**src/rtl/toggle_demux_router_pkg.sv**
```systemverilog
// rtl/toggle_demux_router_pkg.sv - state type and select/gap helpers for the toggle demux router
package toggle_demux_router_pkg;

  typedef enum logic [1:0] {
    S_IDLE     = 2'd0,
    S_ROUTE    = 2'd1,
    S_WAIT_LOW = 2'd2,
    S_GAP      = 2'd3
  } state_t;

  localparam int DEF_GAP_CYCLES = 2;

  // Gap counter width is $clog2(GAP_CYCLES+1), kept at least 1 bit so GAP_CYCLES=0 still elaborates.
  function automatic int gap_cnt_width(input int gap_cycles);
    return (gap_cycles > 0) ? $clog2(gap_cycles + 1) : 1;
  endfunction

  function automatic logic sel_valid(input logic [31:0] sel, input int num_outputs);
    return sel < 32'(num_outputs);
  endfunction

endpackage

```
**src/rtl/toggle_demux_router_if.sv**
```systemverilog
// rtl/toggle_demux_router_if.sv - control/status bundle between the blinker side and the router
interface toggle_demux_router_if #(
  parameter int NUM_OUTPUTS    = 4,
  parameter int SEL_WIDTH      = 2,
  parameter int EDGE_CNT_WIDTH = 8
);
  logic                      i_Enable;
  logic                      i_Toggle;
  logic [SEL_WIDTH-1:0]      i_Sel;
  logic [NUM_OUTPUTS-1:0]    o_Out;
  logic [SEL_WIDTH-1:0]      o_Active_Sel;
  logic                      o_Switching;
  logic [EDGE_CNT_WIDTH-1:0] o_Edge_Count;
  logic                      o_Sel_Err;

  modport master (
    output i_Enable, i_Toggle, i_Sel,
    input  o_Out, o_Active_Sel, o_Switching, o_Edge_Count, o_Sel_Err
  );

  modport slave (
    input  i_Enable, i_Toggle, i_Sel,
    output o_Out, o_Active_Sel, o_Switching, o_Edge_Count, o_Sel_Err
  );
endinterface

```
**src/rtl/edge_detect_rise.sv**
```systemverilog
// rtl/edge_detect_rise.sv - one-cycle pulse on a low-to-high transition of i_D
module edge_detect_rise (
  input  logic i_Clk,
  input  logic i_Rst,
  input  logic i_D,
  output logic o_Rise
);
  logic d_q;

  always_ff @(posedge i_Clk or posedge i_Rst) begin
    if (i_Rst) d_q <= 1'b0;
    else       d_q <= i_D;
  end

  assign o_Rise = i_D & ~d_q;
endmodule

```
**src/rtl/toggle_demux_router.sv**
```systemverilog
// rtl/toggle_demux_router.sv - routes the toggle waveform to one selected LED line with glitch-free hand-off
module toggle_demux_router
  import toggle_demux_router_pkg::*;
#(
  parameter int NUM_OUTPUTS    = 4,
  parameter int SEL_WIDTH      = 2,
  parameter int GAP_CYCLES     = DEF_GAP_CYCLES,
  parameter int EDGE_CNT_WIDTH = 8
) (
  input logic                   i_Clk,
  input logic                   i_Rst,
  toggle_demux_router_if.slave  rtr_if
);
  localparam int GAP_CNT_W = gap_cnt_width(GAP_CYCLES);
  localparam logic [GAP_CNT_W-1:0] GAP_LAST = GAP_CNT_W'((GAP_CYCLES > 0) ? GAP_CYCLES - 1 : 0);

  state_t                    state_q, state_d;
  logic [SEL_WIDTH-1:0]      active_q, active_d;
  logic [SEL_WIDTH-1:0]      pending_q, pending_d;
  logic [GAP_CNT_W-1:0]      gap_q, gap_d;
  logic [EDGE_CNT_WIDTH-1:0] cnt_q, cnt_d;
  logic [NUM_OUTPUTS-1:0]    out_q, out_d;
  logic                      switching_q, switching_d;
  logic                      sel_err_q;
  logic                      rise;
  logic                      sel_ok;
  logic                      routing;
  logic                      en;
  logic                      tog;
  logic [SEL_WIDTH-1:0]      sel;

  assign en  = rtr_if.i_Enable;
  assign tog = rtr_if.i_Toggle;
  assign sel = rtr_if.i_Sel;

  // History register runs in every state so the first routed edge is judged against the true previous level.
  edge_detect_rise u_rise (
    .i_Clk  (i_Clk),
    .i_Rst  (i_Rst),
    .i_D    (tog),
    .o_Rise (rise)
  );

  assign sel_ok  = sel_valid(32'(sel), NUM_OUTPUTS);
  assign routing = (state_q == S_ROUTE) || (state_q == S_WAIT_LOW);

  always_comb begin
    state_d   = state_q;
    active_d  = active_q;
    pending_d = pending_q;
    gap_d     = gap_q;
    cnt_d     = cnt_q;

    if (routing && rise) cnt_d = cnt_q + 1'b1;

    case (state_q)
      S_IDLE: begin
        if (en) begin
          if (sel_ok) active_d = sel;
          state_d = S_ROUTE;
        end
      end
      S_ROUTE: begin
        if (sel_ok && (sel != active_q)) begin
          pending_d = sel;
          if (tog) begin
            state_d = S_WAIT_LOW;
          end else if (GAP_CYCLES == 0) begin
            active_d = pending_d;
            cnt_d    = '0;
          end else begin
            state_d = S_GAP;
            gap_d   = '0;
          end
        end
      end
      S_WAIT_LOW: begin
        if (sel_ok) pending_d = sel;
        if (sel == active_q) begin
          state_d = S_ROUTE;
        end else if (!tog) begin
          if (GAP_CYCLES == 0) begin
            state_d  = S_ROUTE;
            active_d = pending_d;
            cnt_d    = '0;
          end else begin
            state_d = S_GAP;
            gap_d   = '0;
          end
        end
      end
      S_GAP: begin
        if (sel_ok) pending_d = sel;
        if (gap_q == GAP_LAST) begin
          state_d  = S_ROUTE;
          active_d = pending_d;
          cnt_d    = '0;
          gap_d    = '0;
        end else begin
          gap_d = gap_q + 1'b1;
        end
      end
      default: state_d = S_IDLE;
    endcase

    // Dropping enable overrides whatever hand-off was being decided this cycle.
    if (!en) begin
      state_d = S_IDLE;
      cnt_d   = '0;
      gap_d   = '0;
    end

    switching_d = (state_d == S_WAIT_LOW) || (state_d == S_GAP);
    out_d       = (en && routing && tog) ? (NUM_OUTPUTS'(1) << active_q) : '0;
  end

  always_ff @(posedge i_Clk or posedge i_Rst) begin
    if (i_Rst) begin
      state_q     <= S_IDLE;
      active_q    <= '0;
      pending_q   <= '0;
      gap_q       <= '0;
      cnt_q       <= '0;
      out_q       <= '0;
      switching_q <= 1'b0;
      sel_err_q   <= 1'b0;
    end else begin
      state_q     <= state_d;
      active_q    <= active_d;
      pending_q   <= pending_d;
      gap_q       <= gap_d;
      cnt_q       <= cnt_d;
      out_q       <= out_d;
      switching_q <= switching_d;
      sel_err_q   <= !sel_ok;
    end
  end

  assign rtr_if.o_Out        = out_q;
  assign rtr_if.o_Active_Sel = active_q;
  assign rtr_if.o_Switching  = switching_q;
  assign rtr_if.o_Edge_Count = cnt_q;
  assign rtr_if.o_Sel_Err    = sel_err_q;
endmodule

```
**src/flat_wrapper.sv**
```systemverilog
// flat-port wrapper written by rule: the top's interface ports become plain ports
module toggle_demux_router_flat import toggle_demux_router_pkg::*;
#(
  parameter int NUM_OUTPUTS    = 4,
  parameter int SEL_WIDTH      = 2,
  parameter int GAP_CYCLES     = DEF_GAP_CYCLES,
  parameter int EDGE_CNT_WIDTH = 8
)
  (i_Clk, i_Rst, rtr_if_i_Enable, rtr_if_i_Toggle, rtr_if_i_Sel, rtr_if_o_Out, rtr_if_o_Active_Sel, rtr_if_o_Switching, rtr_if_o_Edge_Count, rtr_if_o_Sel_Err);
  toggle_demux_router_if #(.NUM_OUTPUTS(NUM_OUTPUTS), .SEL_WIDTH(SEL_WIDTH), .EDGE_CNT_WIDTH(EDGE_CNT_WIDTH)) rtr_if_i ();
  input logic i_Clk;
  input logic i_Rst;
  input wire logic [$bits(rtr_if_i.i_Enable)-1:0] rtr_if_i_Enable;
  input wire logic [$bits(rtr_if_i.i_Toggle)-1:0] rtr_if_i_Toggle;
  input wire logic [$bits(rtr_if_i.i_Sel)-1:0] rtr_if_i_Sel;
  output wire logic [$bits(rtr_if_i.o_Out)-1:0] rtr_if_o_Out;
  output wire logic [$bits(rtr_if_i.o_Active_Sel)-1:0] rtr_if_o_Active_Sel;
  output wire logic [$bits(rtr_if_i.o_Switching)-1:0] rtr_if_o_Switching;
  output wire logic [$bits(rtr_if_i.o_Edge_Count)-1:0] rtr_if_o_Edge_Count;
  output wire logic [$bits(rtr_if_i.o_Sel_Err)-1:0] rtr_if_o_Sel_Err;
  assign rtr_if_i.i_Enable = rtr_if_i_Enable;
  assign rtr_if_i.i_Toggle = rtr_if_i_Toggle;
  assign rtr_if_i.i_Sel = rtr_if_i_Sel;
  assign rtr_if_o_Out = rtr_if_i.o_Out;
  assign rtr_if_o_Active_Sel = rtr_if_i.o_Active_Sel;
  assign rtr_if_o_Switching = rtr_if_i.o_Switching;
  assign rtr_if_o_Edge_Count = rtr_if_i.o_Edge_Count;
  assign rtr_if_o_Sel_Err = rtr_if_i.o_Sel_Err;
  toggle_demux_router #(.NUM_OUTPUTS(NUM_OUTPUTS), .SEL_WIDTH(SEL_WIDTH), .GAP_CYCLES(GAP_CYCLES), .EDGE_CNT_WIDTH(EDGE_CNT_WIDTH)) u_core (.i_Clk(i_Clk), .i_Rst(i_Rst), .rtr_if(rtr_if_i));
endmodule
```
**config.mk**
```make
export PLATFORM = asap7
export DESIGN_NAME = toggle_demux_router_flat
export DESIGN_NICKNAME = d
export VERILOG_FILES = /design/src/rtl/toggle_demux_router_pkg.sv /design/src/rtl/toggle_demux_router_if.sv /design/src/rtl/edge_detect_rise.sv /design/src/rtl/toggle_demux_router.sv /design/src/flat_wrapper.sv
export SDC_FILE = /design/constraint.sdc
export NUM_CORES = 1
export LEC_CHECK = 0
export BUFFER_PORTS_ARGS = -buffer_cell BUFx2_ASAP7_75t_R
export CAP_MARGIN = 20
export CORE_MARGIN = 1
export CORE_UTILIZATION = 58
export CORNER = WC
export DETAILED_ROUTE_END_ITERATION = 7
export PLACE_DENSITY = 0.91
export SLEW_MARGIN = 20
export SYNTH_ARGS = -nofsm -noshare
export SYNTH_HDL_FRONTEND = slang
export SYNTH_SLANG_ARGS = --single-unit
```
**constraint.sdc**
```tcl
# times in ps, capacitances in fF
create_clock -name i_Clk -period 1005 [get_ports i_Clk]
set_input_delay 100.5 -clock i_Clk [delete_from_list [all_inputs] [get_ports i_Clk]]
set_output_delay 100.5 -clock i_Clk [all_outputs]
set_load 5 [all_outputs]
```
# Yosys cells after proc, flatten, opt, wreduce, memory -nomap -nowiden
# Cells that the tools add are included.
# totals
register_bits	20
latch_bits	0
ramBits	0
rom_bits	0
word_cells	55
memories	0
# op_classes
add_sub_neg	2
mul	0
div_mod_pow	0
order_cmp	0
n_eq_ne	13
shifts	1
mux	21
bitwise_logic	2
n_reduce_logical	9
# op_table
operator	count
$mux W8	4
$mux W2	12
$add A8 B1 Y8 const B	1
$eq A2 B2 Y1 const B	4
$pmux W2 S4	1
$ne A3 B3 Y1 const B	2
$pmux W2 S3	1
$reduce_and A3 Y1	2
$eq A2 B1 Y1 const B	2
$mux W4	1
$ne A4 B1 Y1 const B	1
$pmux W2 S2	1
$shl A1 B2 Y4 const A	1
$logic_and A1 B1 Y1	3
$add A2 B1 Y2 const B	1
$eq A2 B2 Y1	1
$logic_not A2 Y1	1
$logic_or A1 B1 Y1	2
$ne A2 B1 Y1 const B	1
$ne A2 B2 Y1	1
$ne A2 B2 Y1 const B	1
$reduce_bool A2 Y1	1
$and A1 B1 Y1	1
$mux W1	1
$not A1 Y1	1

# Longest topological paths before layout
# Gate-level depths: netlist (run 1).
# logic_depth
ltp_word	7
ltp_mapped	5

# By module
# A second synthesis (run 1) with hierarchy kept.
# hier_totals
hier_cells	107
hier_area_um2	14.828
# by_module_without_submodules
module	instances	cells_per_inst	area_per_inst_um2
toggle_demux_router	1	103	14.216
edge_detect_rise	1	4	0.612

# Worst setup path after synthesis (run 1)
# OpenSTA, ideal clock, no wires.
# synth_timing
path_kind	register -> register
startpoint	register u_core.state_q[0]
endpoint	register u_core.cnt_q[7] (netlist: u_core.rtr_if.o_Edge_Count[7])
setup_ps	35.0
arrival_ps	325.7
path_slack_ps	644.3
stages_incl_launch_ff	5
path_buffers	0
synth_period_minus_slack_ps	360.7
path_cell_list	DFFASRHQNx1 -> XNOR2x1 -> OR5x1 -> OAI21x1 -> AND3x2
# synth_between
elab_chain_cells	7
word_cells_on_any_way	9
cone_classes	eq/ne (3); mux (4); reduce/logical (2)
# synth_rtl
item	line_no	source
from (decl)	toggle_demux_router.sv:17	state_t state_q, state_d;
from (signal assigned)	toggle_demux_router.sv:128	state_q <= state_d;
$eq A2 B1 Y1 or $eq A2 B2 Y1 (tied branches)	toggle_demux_router.sv:45	assign routing = (state_q == S_ROUTE) || (state_q == S_WAIT_LOW);
$logic_or A1 B1 Y1	toggle_demux_router.sv:45	
$logic_and A1 B1 Y1	toggle_demux_router.sv:54	if (routing && rise) cnt_d = cnt_q + 1'b1;
$mux W8	toggle_demux_router.sv:54	
$mux W8	toggle_demux_router.sv:94	if (gap_q == GAP_LAST) begin
$mux W8 *	toggle_demux_router.sv:56	case (state_q)
$mux W8 *	toggle_demux_router.sv:107	if (!en) begin
net u_core.cnt_d[7]	toggle_demux_router.sv:21	logic [EDGE_CNT_WIDTH-1:0] cnt_q, cnt_d;
to (signal assigned)	toggle_demux_router.sv:132	cnt_q <= cnt_d;
to (decl)	toggle_demux_router.sv:21	
# Mark *: on every way through the listed nets, which the timed path passes. The rest lies on a longest branch.
# A chain may end at the register's enable or synchronous reset.

==> results of run 1 <==
==> per-stage QoR <==
step | worst slack (ps) | power [mW] | cell area (sq um) | utilization (%)
2_1_floorplan | 644 | 0.0307 | 15.0 | -
4_1_cts | 611 | 0.0412 | 17.5 | 73.4
5_1_grt | 598 | 0.0429 | 17.8 | 74.4
6_report | 610 | 0.0413 | 17.8 | 74.4
3_5_place_dp | 614 | 0.0334 | 17.2 | 72.2
3_3_place_gp | 622 | 0.0329 | 17.2 | 72.2
==> logic make-up (layout without fill, tap and decap cells) <==
family,count (synthesis),after routing,share of synthesized area (%)
other,2,20,0.615
xor gates and xnor gates,7,7,8.09
adders and majority gates,1,1,0.922
and+or+nand+nor,36,36,23.3
DFF,19,19,50.6
AOI/OAI and AO/OA,12,12,8.61
buffers and inverters,22,45,7.89
==> state kept, by name, summed over array words and instances, names as in the netlist <==
name / count
u_core.rtr_if.o_Out: 4
u_core.rtr_if.o_Active_Sel: 2
u_core.rtr_if.o_Edge_Count: 8
u_core.gap_q: 2
u_core.state_q: 2
u_core.u_rise.d_q: 1
==> layout by cell type (no fill, tap or decap), drive strengths merged <==
| cell type | n |
|---|---|
| NAND2 | 3 |
| INV | 19 |
| BUF | 26 |
| MAJ | 1 |
| XOR2 | 3 |
| OR3 | 5 |
| OA211 | 1 |
| OR4 | 2 |
| AO21 | 5 |
| DFFASRHQN | 19 |
| OR2 | 2 |
| OR5 | 1 |
| XNOR2 | 4 |
| TIEHI | 19 |
| AO32 | 1 |
| TIELO | 1 |
| AND4 | 4 |
| OA21 | 2 |
| AND2 | 7 |
| OAI21 | 3 |
| NOR2 | 4 |
| AND3 | 8 |
==> critical path, cell delays in order (launching register included) <==
cell and delay [ps]:
DFFASRHQNx1 149, INVx1 29, BUFx2 49
==> final timing paths <==
path	start	end
worst min-delay path	rtr_if_i_Toggle	u_core.u_rise.d_q
max in group asynchronous	i_Rst	u_core.gap_q[1]
min in group asynchronous	i_Rst	u_core.rtr_if.o_Edge_Count[6]
worst max-delay path	u_core.state_q[1]	rtr_if_o_Switching
worst min register to register	u_core.gap_q[1]	u_core.gap_q[1]
worst max register to register	u_core.state_q[1]	u_core.rtr_if.o_Edge_Count[7]
==> routing by layer <==
layer | wire length [um] | GRT usage, %
M7 | 0 | 0
M6 | 0 | 0
M5 | 14 | 4.00
M4 | 20 | 1.96
M3 | 114 | 12.7
M2 | 84 | 12.8
==> power breakdown <==
part / internal, mW / switching [mW]
logic: 0.00750 / 0.00882
registers: 0.0139 / 0.00286
clock network: 0.00315 / 0.00484
total: 0.0246 / 0.0165
==> layout make-up <==
class	count	area [sq um]
Timing Repair Buffer	22	1.69
Multi-Input combinational cell	56	5.82
Sequential cell	19	7.20
Inverter	19	0.831
Tap cell	36	1.05
Clock buffer	4	0.292
Tie cell	20	0.875
Fill cell	114	6.12
==> impl_metrics.json, run 1 <==
{
  "numCtsBuffers": 3,
  "coreArea_sq_um": 23.9,
  "finalMaxSlewViolations": 0,
  "status": "finished, final reports clean",
  "ys_types": 25,
  "fmax_mhz": 2530,
  "cts.sinks": 19,
  "die_x_um": 6.95,
  "routed_wirelength_um": 233,
  "vias": 978,
  "netlist_top_cells_area": "DFFASRHQNx1 51%, INVx1 5.8%, AND2x2 4.3%",
  "drt_pass1_iterations": 2,
  "synth_top_area_cell": "DFFASRHQNx1",
  "die-height_um": 6.95,
  "clock_skew_ps": 6.17,
  "yosysSeqAreaShare_pct": 50.6,
  "hpwl_um": 188,
  "viasPerCell": 5.56,
  "area_growth_pct": 24.8,
  "powerDensity_mw_per_mm2": 2320,
  "port_buffers": 20,
  "cts_tree": "built",
  "grt_pass1_wl_um": 389,
  "cp-start-kind": "register",
  "cts_setup_buffers": 0,
  "synth_cells": 99,
  "irDropWorstVdd_uv": 1130,
  "dieArea_sq_um": 48.3,
  "hold_violations": 0,
  "crit_path_max_fanout": 9,
  "dp.cells": 170,
  "holdWs_ps": 38.9,
  "fin_cells": 176,
  "wire_per_inst_um": 1.32,
  "ys_ff_latch": 19,
  "grt_max_degree": 20,
  "avgSynthCellArea_sq_um": 0.144,
  "p_leak_nw": 177,
  "antenna_cells": 0,
  "rsz0062_at_grt": "false",
  "row_count": 18,
  "slew_headroom_pct": 58.7,
  "period_needed_ps": 395,
  "clock_latency_ps": 66,
  "min_path_cells": 1,
  "hold_class": "input pin to register",
  "htreeDepth": 1,
  "detail-route-antenna-nets": 0,
  "final_net_count": 147,
  "clk_pin_slew_worst_paths_ps": 45,
  "grt.total_usage_pct": 6.38,
  "remaining_drc_errors": 0,
  "yosysTopAreaCellShare_pct": 50.6,
  "reg2reg_depth": 4,
  "cts-resized-gates": 0,
  "maxCapViolCount": 0,
  "cp.arrival_ps": 294,
  "setup_viol": 0,
  "async_flop_share_pct": 100,
  "drtIter0Drc": 22,
  "fin_setup_tns_ps": 0,
  "clockBufferDepth": 2,
  "io_pins": 22,
  "layout-drive-gt1-share_pct": 33.6,
  "post-route-period-util_pct": 39.3,
  "hold_buffers": 0,
  "initial_utilization_pct": 59.6,
  "crit_required_ps": 905,
  "worstSetupPathType": "register to output port",
  "synthFlopType": "DFFASRHQNx1",
  "end_kind": "output port",
  "grt_pass1_vias": 924,
  "r2r_slack_ps": 612,
  "worst_pin_slew_ps": 132,
  "grt_overflow": 0,
  "synth_commonest_cells": "19 x DFFASRHQNx1, 19 x INVx1, 7 x AND2x2, 7 x AND3x1",
  "synth_warnings": 1,
  "synth_area_sq_um": 14.2,
  "cts_root_buf": "BUFx2",
  "gp_congestion": 0.479
}
(Power assumes the default switching activity.)
==> inputs of run 2 (changes only) <==
--- a/config.mk
+++ b/config.mk
@@ -8,10 +8,10 @@
 export BUFFER_PORTS_ARGS = -buffer_cell BUFx2_ASAP7_75t_R
 export CAP_MARGIN = 20
 export CORE_MARGIN = 1
-export CORE_UTILIZATION = 58
+export CORE_UTILIZATION = 49
 export CORNER = WC
 export DETAILED_ROUTE_END_ITERATION = 7
-export PLACE_DENSITY = 0.91
+export PLACE_DENSITY = 0.83
 export SLEW_MARGIN = 20
 export SYNTH_ARGS = -nofsm -noshare
 export SYNTH_HDL_FRONTEND = slang
==> constraint.sdc (replaced) <==
# times in ps, capacitances in fF
create_clock -name i_Clk -period 360 [get_ports i_Clk]
set_input_delay 36 -clock i_Clk [delete_from_list [all_inputs] [get_ports i_Clk]]
set_output_delay 36 -clock i_Clk [all_outputs]
set_load 5 [all_outputs]
==> impl_metrics.json, run 2 (same netlist as run 1, synthesis figures left out) <==
{
  "fmax_mhz": 2830,
  "io_pins": 22,
  "fin_setup_tns_ps": 0,
  "viasPerCell": 5.35,
  "grt_max_degree": 20,
  "period_needed_ps": 353,
  "path_cells": "OR3x1 > OR5x1 > OAI21x1 > AND3x2",
  "r2r_slack_ps": 7,
  "die-height_um": 7.39,
  "port_buffers": 20,
  "vias": 1033,
  "hp-start": "rtr_if_i_Enable",
  "cp-startpoint": "u_core.rtr_if.o_Edge_Count[0]",
  "end_kind": "register",
  "cp-start-kind": "register",
  "layout_common_cells": "36 x BUFx2, 19 x INVx1, 19 x DFFASRHQNx1, 19 x TIEHIx1",
  "use_m2_pct": 12.5,
  "hold_violations": 0,
  "fin_cells": 193,
  "cp.arrival_ps": 395,
  "busiest_layer": "M3",
  "power_frac_clock_pct": 23.8,
  "cts_tree": "built",
  "p_leak_nw": 200,
  "intPower_uw": 79.6,
  "m3_usage_pct": 13.0,
  "slew_headroom_pct": 79.2,
  "reg2reg_depth": 4,
  "pwr-share-seq_pct": 32.7,
  "rsz0062_at_grt": "false",
  "numCtsBuffers": 3,
  "drtIter0Drc": 16,
  "p_sw_uw": 48.9,
  "irDropWorstVdd_uv": 4920,
  "layout-drive-gt1-share_pct": 40.0,
  "finalMaxSlewViolations": 0,
  "reg2reg_from": "u_core.rtr_if.o_Edge_Count[0]",
  "powerDensity_mw_per_mm2": 6720,
  "cts.sinks": 19,
  "cp-endpoint": "u_core.rtr_if.o_Edge_Count[7]",
  "wire_per_inst_um": 1.32,
  "comb_power_share_pct": 43.5,
  "worstSetupPathType": "register to register",
  "grt_overflow": 0,
  "post-place-ws_ps": 6.94,
  "final_common_cell": "BUFx2",
  "wl_m3_um": 132,
  "die_x_um": 7.39,
  "fin_util_pct": 69.9,
  "hpwl_um": 194,
  "dpl_cell_area_sq_um": 17.9,
  "maxCapViolCount": 0,
  "worst_pin_slew_ps": 66.5,
  "crit_required_ps": 402,
  "post-route-period-util_pct": 98.0,
  "remaining_drc_errors": 0,
  "drt_pass1_iterations": 2,
  "gp_congestion": 0.500,
  "clockBufferDepth": 2,
  "fin_area_sq_um": 19.2,
  "grt.total_usage_pct": 6.19,
  "switching_share_pct": 38.0,
  "detail-route-antenna-nets": 0,
  "dieArea_sq_um": 54.6,
  "clock_skew_ps": 5.87,
  "crit_path_max_fanout": 4,
  "dp.cells": 180,
  "setup_viol": 0,
  "status": "finished, final reports clean",
  "power_uw": 129,
  "htreeDepth": 1,
  "clk_pin_slew_worst_paths_ps": 50,
  "largest_reg_flops": 8,
  "area_growth_pct": 34.6,
  "routed_wirelength_um": 254,
  "holdWs_ps": 7.90,
  "grt_pass1_wl_um": 420,
  "grtUsagem4_pct": 2.08,
  "cts_root_buf": "BUFx2",
  "row_count": 19,
  "wl_m2_um": 85,
  "cp_slowest_cell": "DFFASRHQNx1",
  "r2r_end": "u_core.rtr_if.o_Edge_Count[7]",
  "grt_pass1_vias": 965,
  "coreArea_sq_um": 27.4,
  "clock_latency_ps": 67,
  "slowest_delay_ps": 103,
  "final_net_count": 162,
  "setup_ws_ps": 7.09,
  "hold_class": "input pin to register",
  "initial_utilization_pct": 51.9,
  "antenna_cells": 0,
  "wl_m4_um": 23
}
run 2: changes by cell type in the layout (fill, tap and decap cells not counted):
cell    delta
BUFx2     +12
BUFx6f     +1
BUFx4f     +1
BUFx10     +1
run 2: routing by layer:
| layer | part of all wire, % | vias to the layer above |
|---|---|---|
| M7 | 0 | - |
| M6 | 0 | 0 |
| M5 | 5.1 | 0 |
| M4 | 9.1 | 17 |
| M3 | 52 | 60 |
| M2 | 33 | 551 |
| M1 | - | 405 |
run 2: critical path, delay by kind of cell (launching register included):
kind / cells / cell delay (ps)
AOI/OAI and AO/OA: 1 / 25
DFF: 1 / 103
and+or+nand+nor: 3 / 199
run 2: power groups by stage:
stage | logic, mW | clock network (mW) | registers, mW
after global routing | 0.0580 | 0.0326 | 0.0423
after CTS | 0.0541 | 0.0310 | 0.0421
after floorplan | 0.0403 | 0 | 0.0452
after detailed placement | 0.0532 | 0 | 0.0432
after global placement | 0.0524 | 0 | 0.0430
final | 0.0560 | 0.0307 | 0.0421
run 2: worst min path at each step:
stage	end	slack, ps	cells after the start
after floorplan	u_core.u_rise.d_q	17	0
after global placement	u_core.u_rise.d_q	53	1
after detailed placement	u_core.u_rise.d_q	53	1
after CTS	u_core.rtr_if.o_Out[1]	6	2
after global routing	u_core.rtr_if.o_Out[3]	4	2
final	u_core.rtr_if.o_Out[3]	8	2
run 2: repair_timing:
item	in CTS	in global routing
setup endpoints to repair	0	2
hold buffers	4	2
setup buffers	0	0
endpoints found under the hold margin	3	2
resized for setup	0	1
run 2: final cells by class:
cell class / count / area (sq um)
clock buffers: 4 / 0.423
fillers: 139 / 8.27
inverters: 19 / 0.831
multi-input cells: 56 / 5.82
flip-flops and latches: 19 / 7.20
well taps: 38 / 1.11
tie cells: 20 / 0.875
repair buffers: 37 / 2.90
==> inputs of run 3 (changes only) <==
--- a/config.mk
+++ b/config.mk
@@ -15,4 +15,6 @@
 export SLEW_MARGIN = 20
 export SYNTH_ARGS = -nofsm -noshare
 export SYNTH_HDL_FRONTEND = slang
+export SYNTH_HIERARCHICAL = 1
+export SYNTH_MINIMUM_KEEP_SIZE = 0
 export SYNTH_SLANG_ARGS = --single-unit
==> impl_metrics.json, run 3 <==
{
  "final_common_cell": "BUFx2",
  "detail-route-antenna-nets": 0,
  "viasPerCell": 5.30,
  "avgSynthCellArea_sq_um": 0.139,
  "cts_setup_buffers": 0,
  "p_leak_nw": 196,
  "clock_latency_ps": 66,
  "fin_util_pct": 65.7,
  "rsz0062_at_grt": "false",
  "end_kind": "register",
  "synth_commonest_cells": "21 x INVx1, 19 x DFFASRHQNx1, 10 x AND3x1",
  "hpwl_um": 194,
  "cts_root_buf": "BUFx2",
  "yosysTopAreaCellShare_pct": 48.6,
  "grt_pass1_wl_um": 426,
  "die-height_um": 7.50,
  "coreArea_sq_um": 29.5,
  "final_net_count": 167,
  "slew_headroom_pct": 73.1,
  "synth_warnings": 34,
  "hold_class": "input pin to register",
  "post-route-period-util_pct": 97.7,
  "synth_area_sq_um": 14.8,
  "grt_overflow": 0,
  "fin_area_sq_um": 19.3,
  "yosysMostFrequentCell": "INVx1",
  "crit_path_max_fanout": 6,
  "largest_reg_flops": 8,
  "finalMaxSlewViolations": 0,
  "powerDensity_mw_per_mm2": 7400,
  "io_pins": 22,
  "dp.cells": 189,
  "gp_congestion": 0.478,
  "synth_top_area_cell": "DFFASRHQNx1",
  "cts_tree": "built",
  "grt_max_degree": 19,
  "setup_viol": 0,
  "drt_pass1_iterations": 3,
  "cp_slowest_cell": "DFFASRHQNx1",
  "grt_pass1_vias": 996,
  "synth_cells": 107,
  "area_growth_pct": 30.5,
  "ys_ff_latch": 19,
  "layout-drive-gt1-share_pct": 35.6,
  "clock_skew_ps": 6.69,
  "cts.sinks": 19,
  "initial_utilization_pct": 50.3,
  "hold_violations": 0,
  "slowest_delay_ps": 113,
  "period_needed_ps": 352,
  "crit_required_ps": 399,
  "dieArea_sq_um": 56.3,
  "ys_types": 25,
  "synthFlopType": "DFFASRHQNx1",
  "clk_pin_slew_worst_paths_ps": 49,
  "netlist_top_cells_area": "DFFASRHQNx1 49%, INVx1 6.2%, AND3x1 5.9%",
  "numCtsBuffers": 3,
  "routed_wirelength_um": 249,
  "path_cells": "XNOR2x1 > OR4x2 > OAI21x1 > AND3x2",
  "cp-start-kind": "register",
  "die_x_um": 7.50,
  "antenna_cells": 0,
  "worst_pin_slew_ps": 86.1,
  "maxCapViolCount": 0,
  "vias": 1060,
  "row_count": 20,
  "fmax_mhz": 2840,
  "port_buffers": 20,
  "holdWs_ps": 4.66,
  "drtIter0Drc": 12,
  "layout_common_cells": "36 x BUFx2, 21 x INVx1, 19 x DFFASRHQNx1, 19 x TIEHIx1, 10 x AND3x1",
  "yosysSeqAreaShare_pct": 48.6,
  "remaining_drc_errors": 0,
  "async_flop_share_pct": 100,
  "irDropWorstVdd_uv": 3850,
  "fin_cells": 200,
  "grt.total_usage_pct": 5.57,
  "status": "finished, final reports clean",
  "clockBufferDepth": 2,
  "wire_per_inst_um": 1.25,
  "worstSetupPathType": "register to register",
  "cp.arrival_ps": 390,
  "htreeDepth": 1,
  "dpl_cell_area_sq_um": 18.4
}
run 3: cells by family (layout without fill, tap and decap cells):
family / after synthesis / count (layout) / synth area share [%]
simple gates: 42 / 42 / 26.5
buf+inv: 26 / 62 / 9.64
flops: 19 / 19 / 48.6
compound gates: 11 / 11 / 7.77
xor+xnor: 6 / 6 / 6.69
other cells: 3 / 20 / 0.885
run 3: area by class of cell:
| cell class | count | area (sq um) |
|---|---|---|
| Clock buffer | 4 | 0.292 |
| Fill cell | 167 | 10.1 |
| Inverter | 21 | 0.919 |
| Multi-Input combinational cell | 59 | 6.07 |
| Sequential cell | 19 | 7.20 |
| Tap cell | 40 | 1.17 |
| Tie cell | 20 | 0.875 |
| Timing Repair Buffer | 37 | 2.83 |
run 3: repair_timing:
item / CTS / global route
setup endpoints to repair: 0 / 7
gates resized for setup: 0 / 3
endpoints found under the hold margin: 3 / 1
hold buffers: 4 / 1
run 3: metal layers:
layer  part of all wire (%)  wire length [um]  vias up  global-route usage (%)
M2                       35                86      572                    11.4
M6                        0                 0        0                       0
M1                        -                 -      428                       -
M4                      8.4                21       11                    1.67
M3                       53               133       49                    12.0
M7                        0                 0        -                       0
M5                      3.2                 8        0                    1.93
run 3: path summary, 6_finish.rpt:
path                                            endpoint                     startpoint  cells after the start  slack (ps)
max in group asynchronous  u_core/rtr_if.o_Edge_Count[6]                          i_Rst                      4         266
setup / recovery           u_core/rtr_if.o_Edge_Count[7]              u_core/state_q[0]                      4           8
min in group asynchronous  u_core/rtr_if.o_Edge_Count[3]                          i_Rst                      3           6
setup reg to reg           u_core/rtr_if.o_Edge_Count[7]              u_core/state_q[0]                      4           8
hold / removal                         u_core/u_rise/d_q                rtr_if_i_Toggle                      2           5
hold reg to reg            u_core/rtr_if.o_Edge_Count[7]  u_core/rtr_if.o_Edge_Count[7]                      2         111
run 3: power by group:
part	internal, mW	total, mW	switching [mW]
combinational	0.0318	0.0735	0.0416
clock	0.00881	0.0227	0.0139
sequential	0.0419	0.0469	0.00493
total	0.0825	0.143	0.0604
run 3: stage by stage:
step | worst slack (ps) | power [mW] | TNS [ps]
2_1_floorplan | -8.61 | 0.106 | -8.61
3_3_place_gp | 15.3 | 0.118 | 0
3_5_place_dp | 7.70 | 0.119 | 0
4_1_cts | 0.496 | 0.142 | 0
5_1_grt | 1.10 | 0.149 | 0
6_report | 8.39 | 0.143 | 0
run 3: worst max-delay path: cells and delay by family (launching register included):
| family | cells | cell delay, ps |
|---|---|---|
| xor gates and xnor gates | 1 | 51 |
| AOI/OAI and AO/OA | 1 | 26 |
| and+or+nand+nor | 2 | 134 |
| DFF | 1 | 113 |
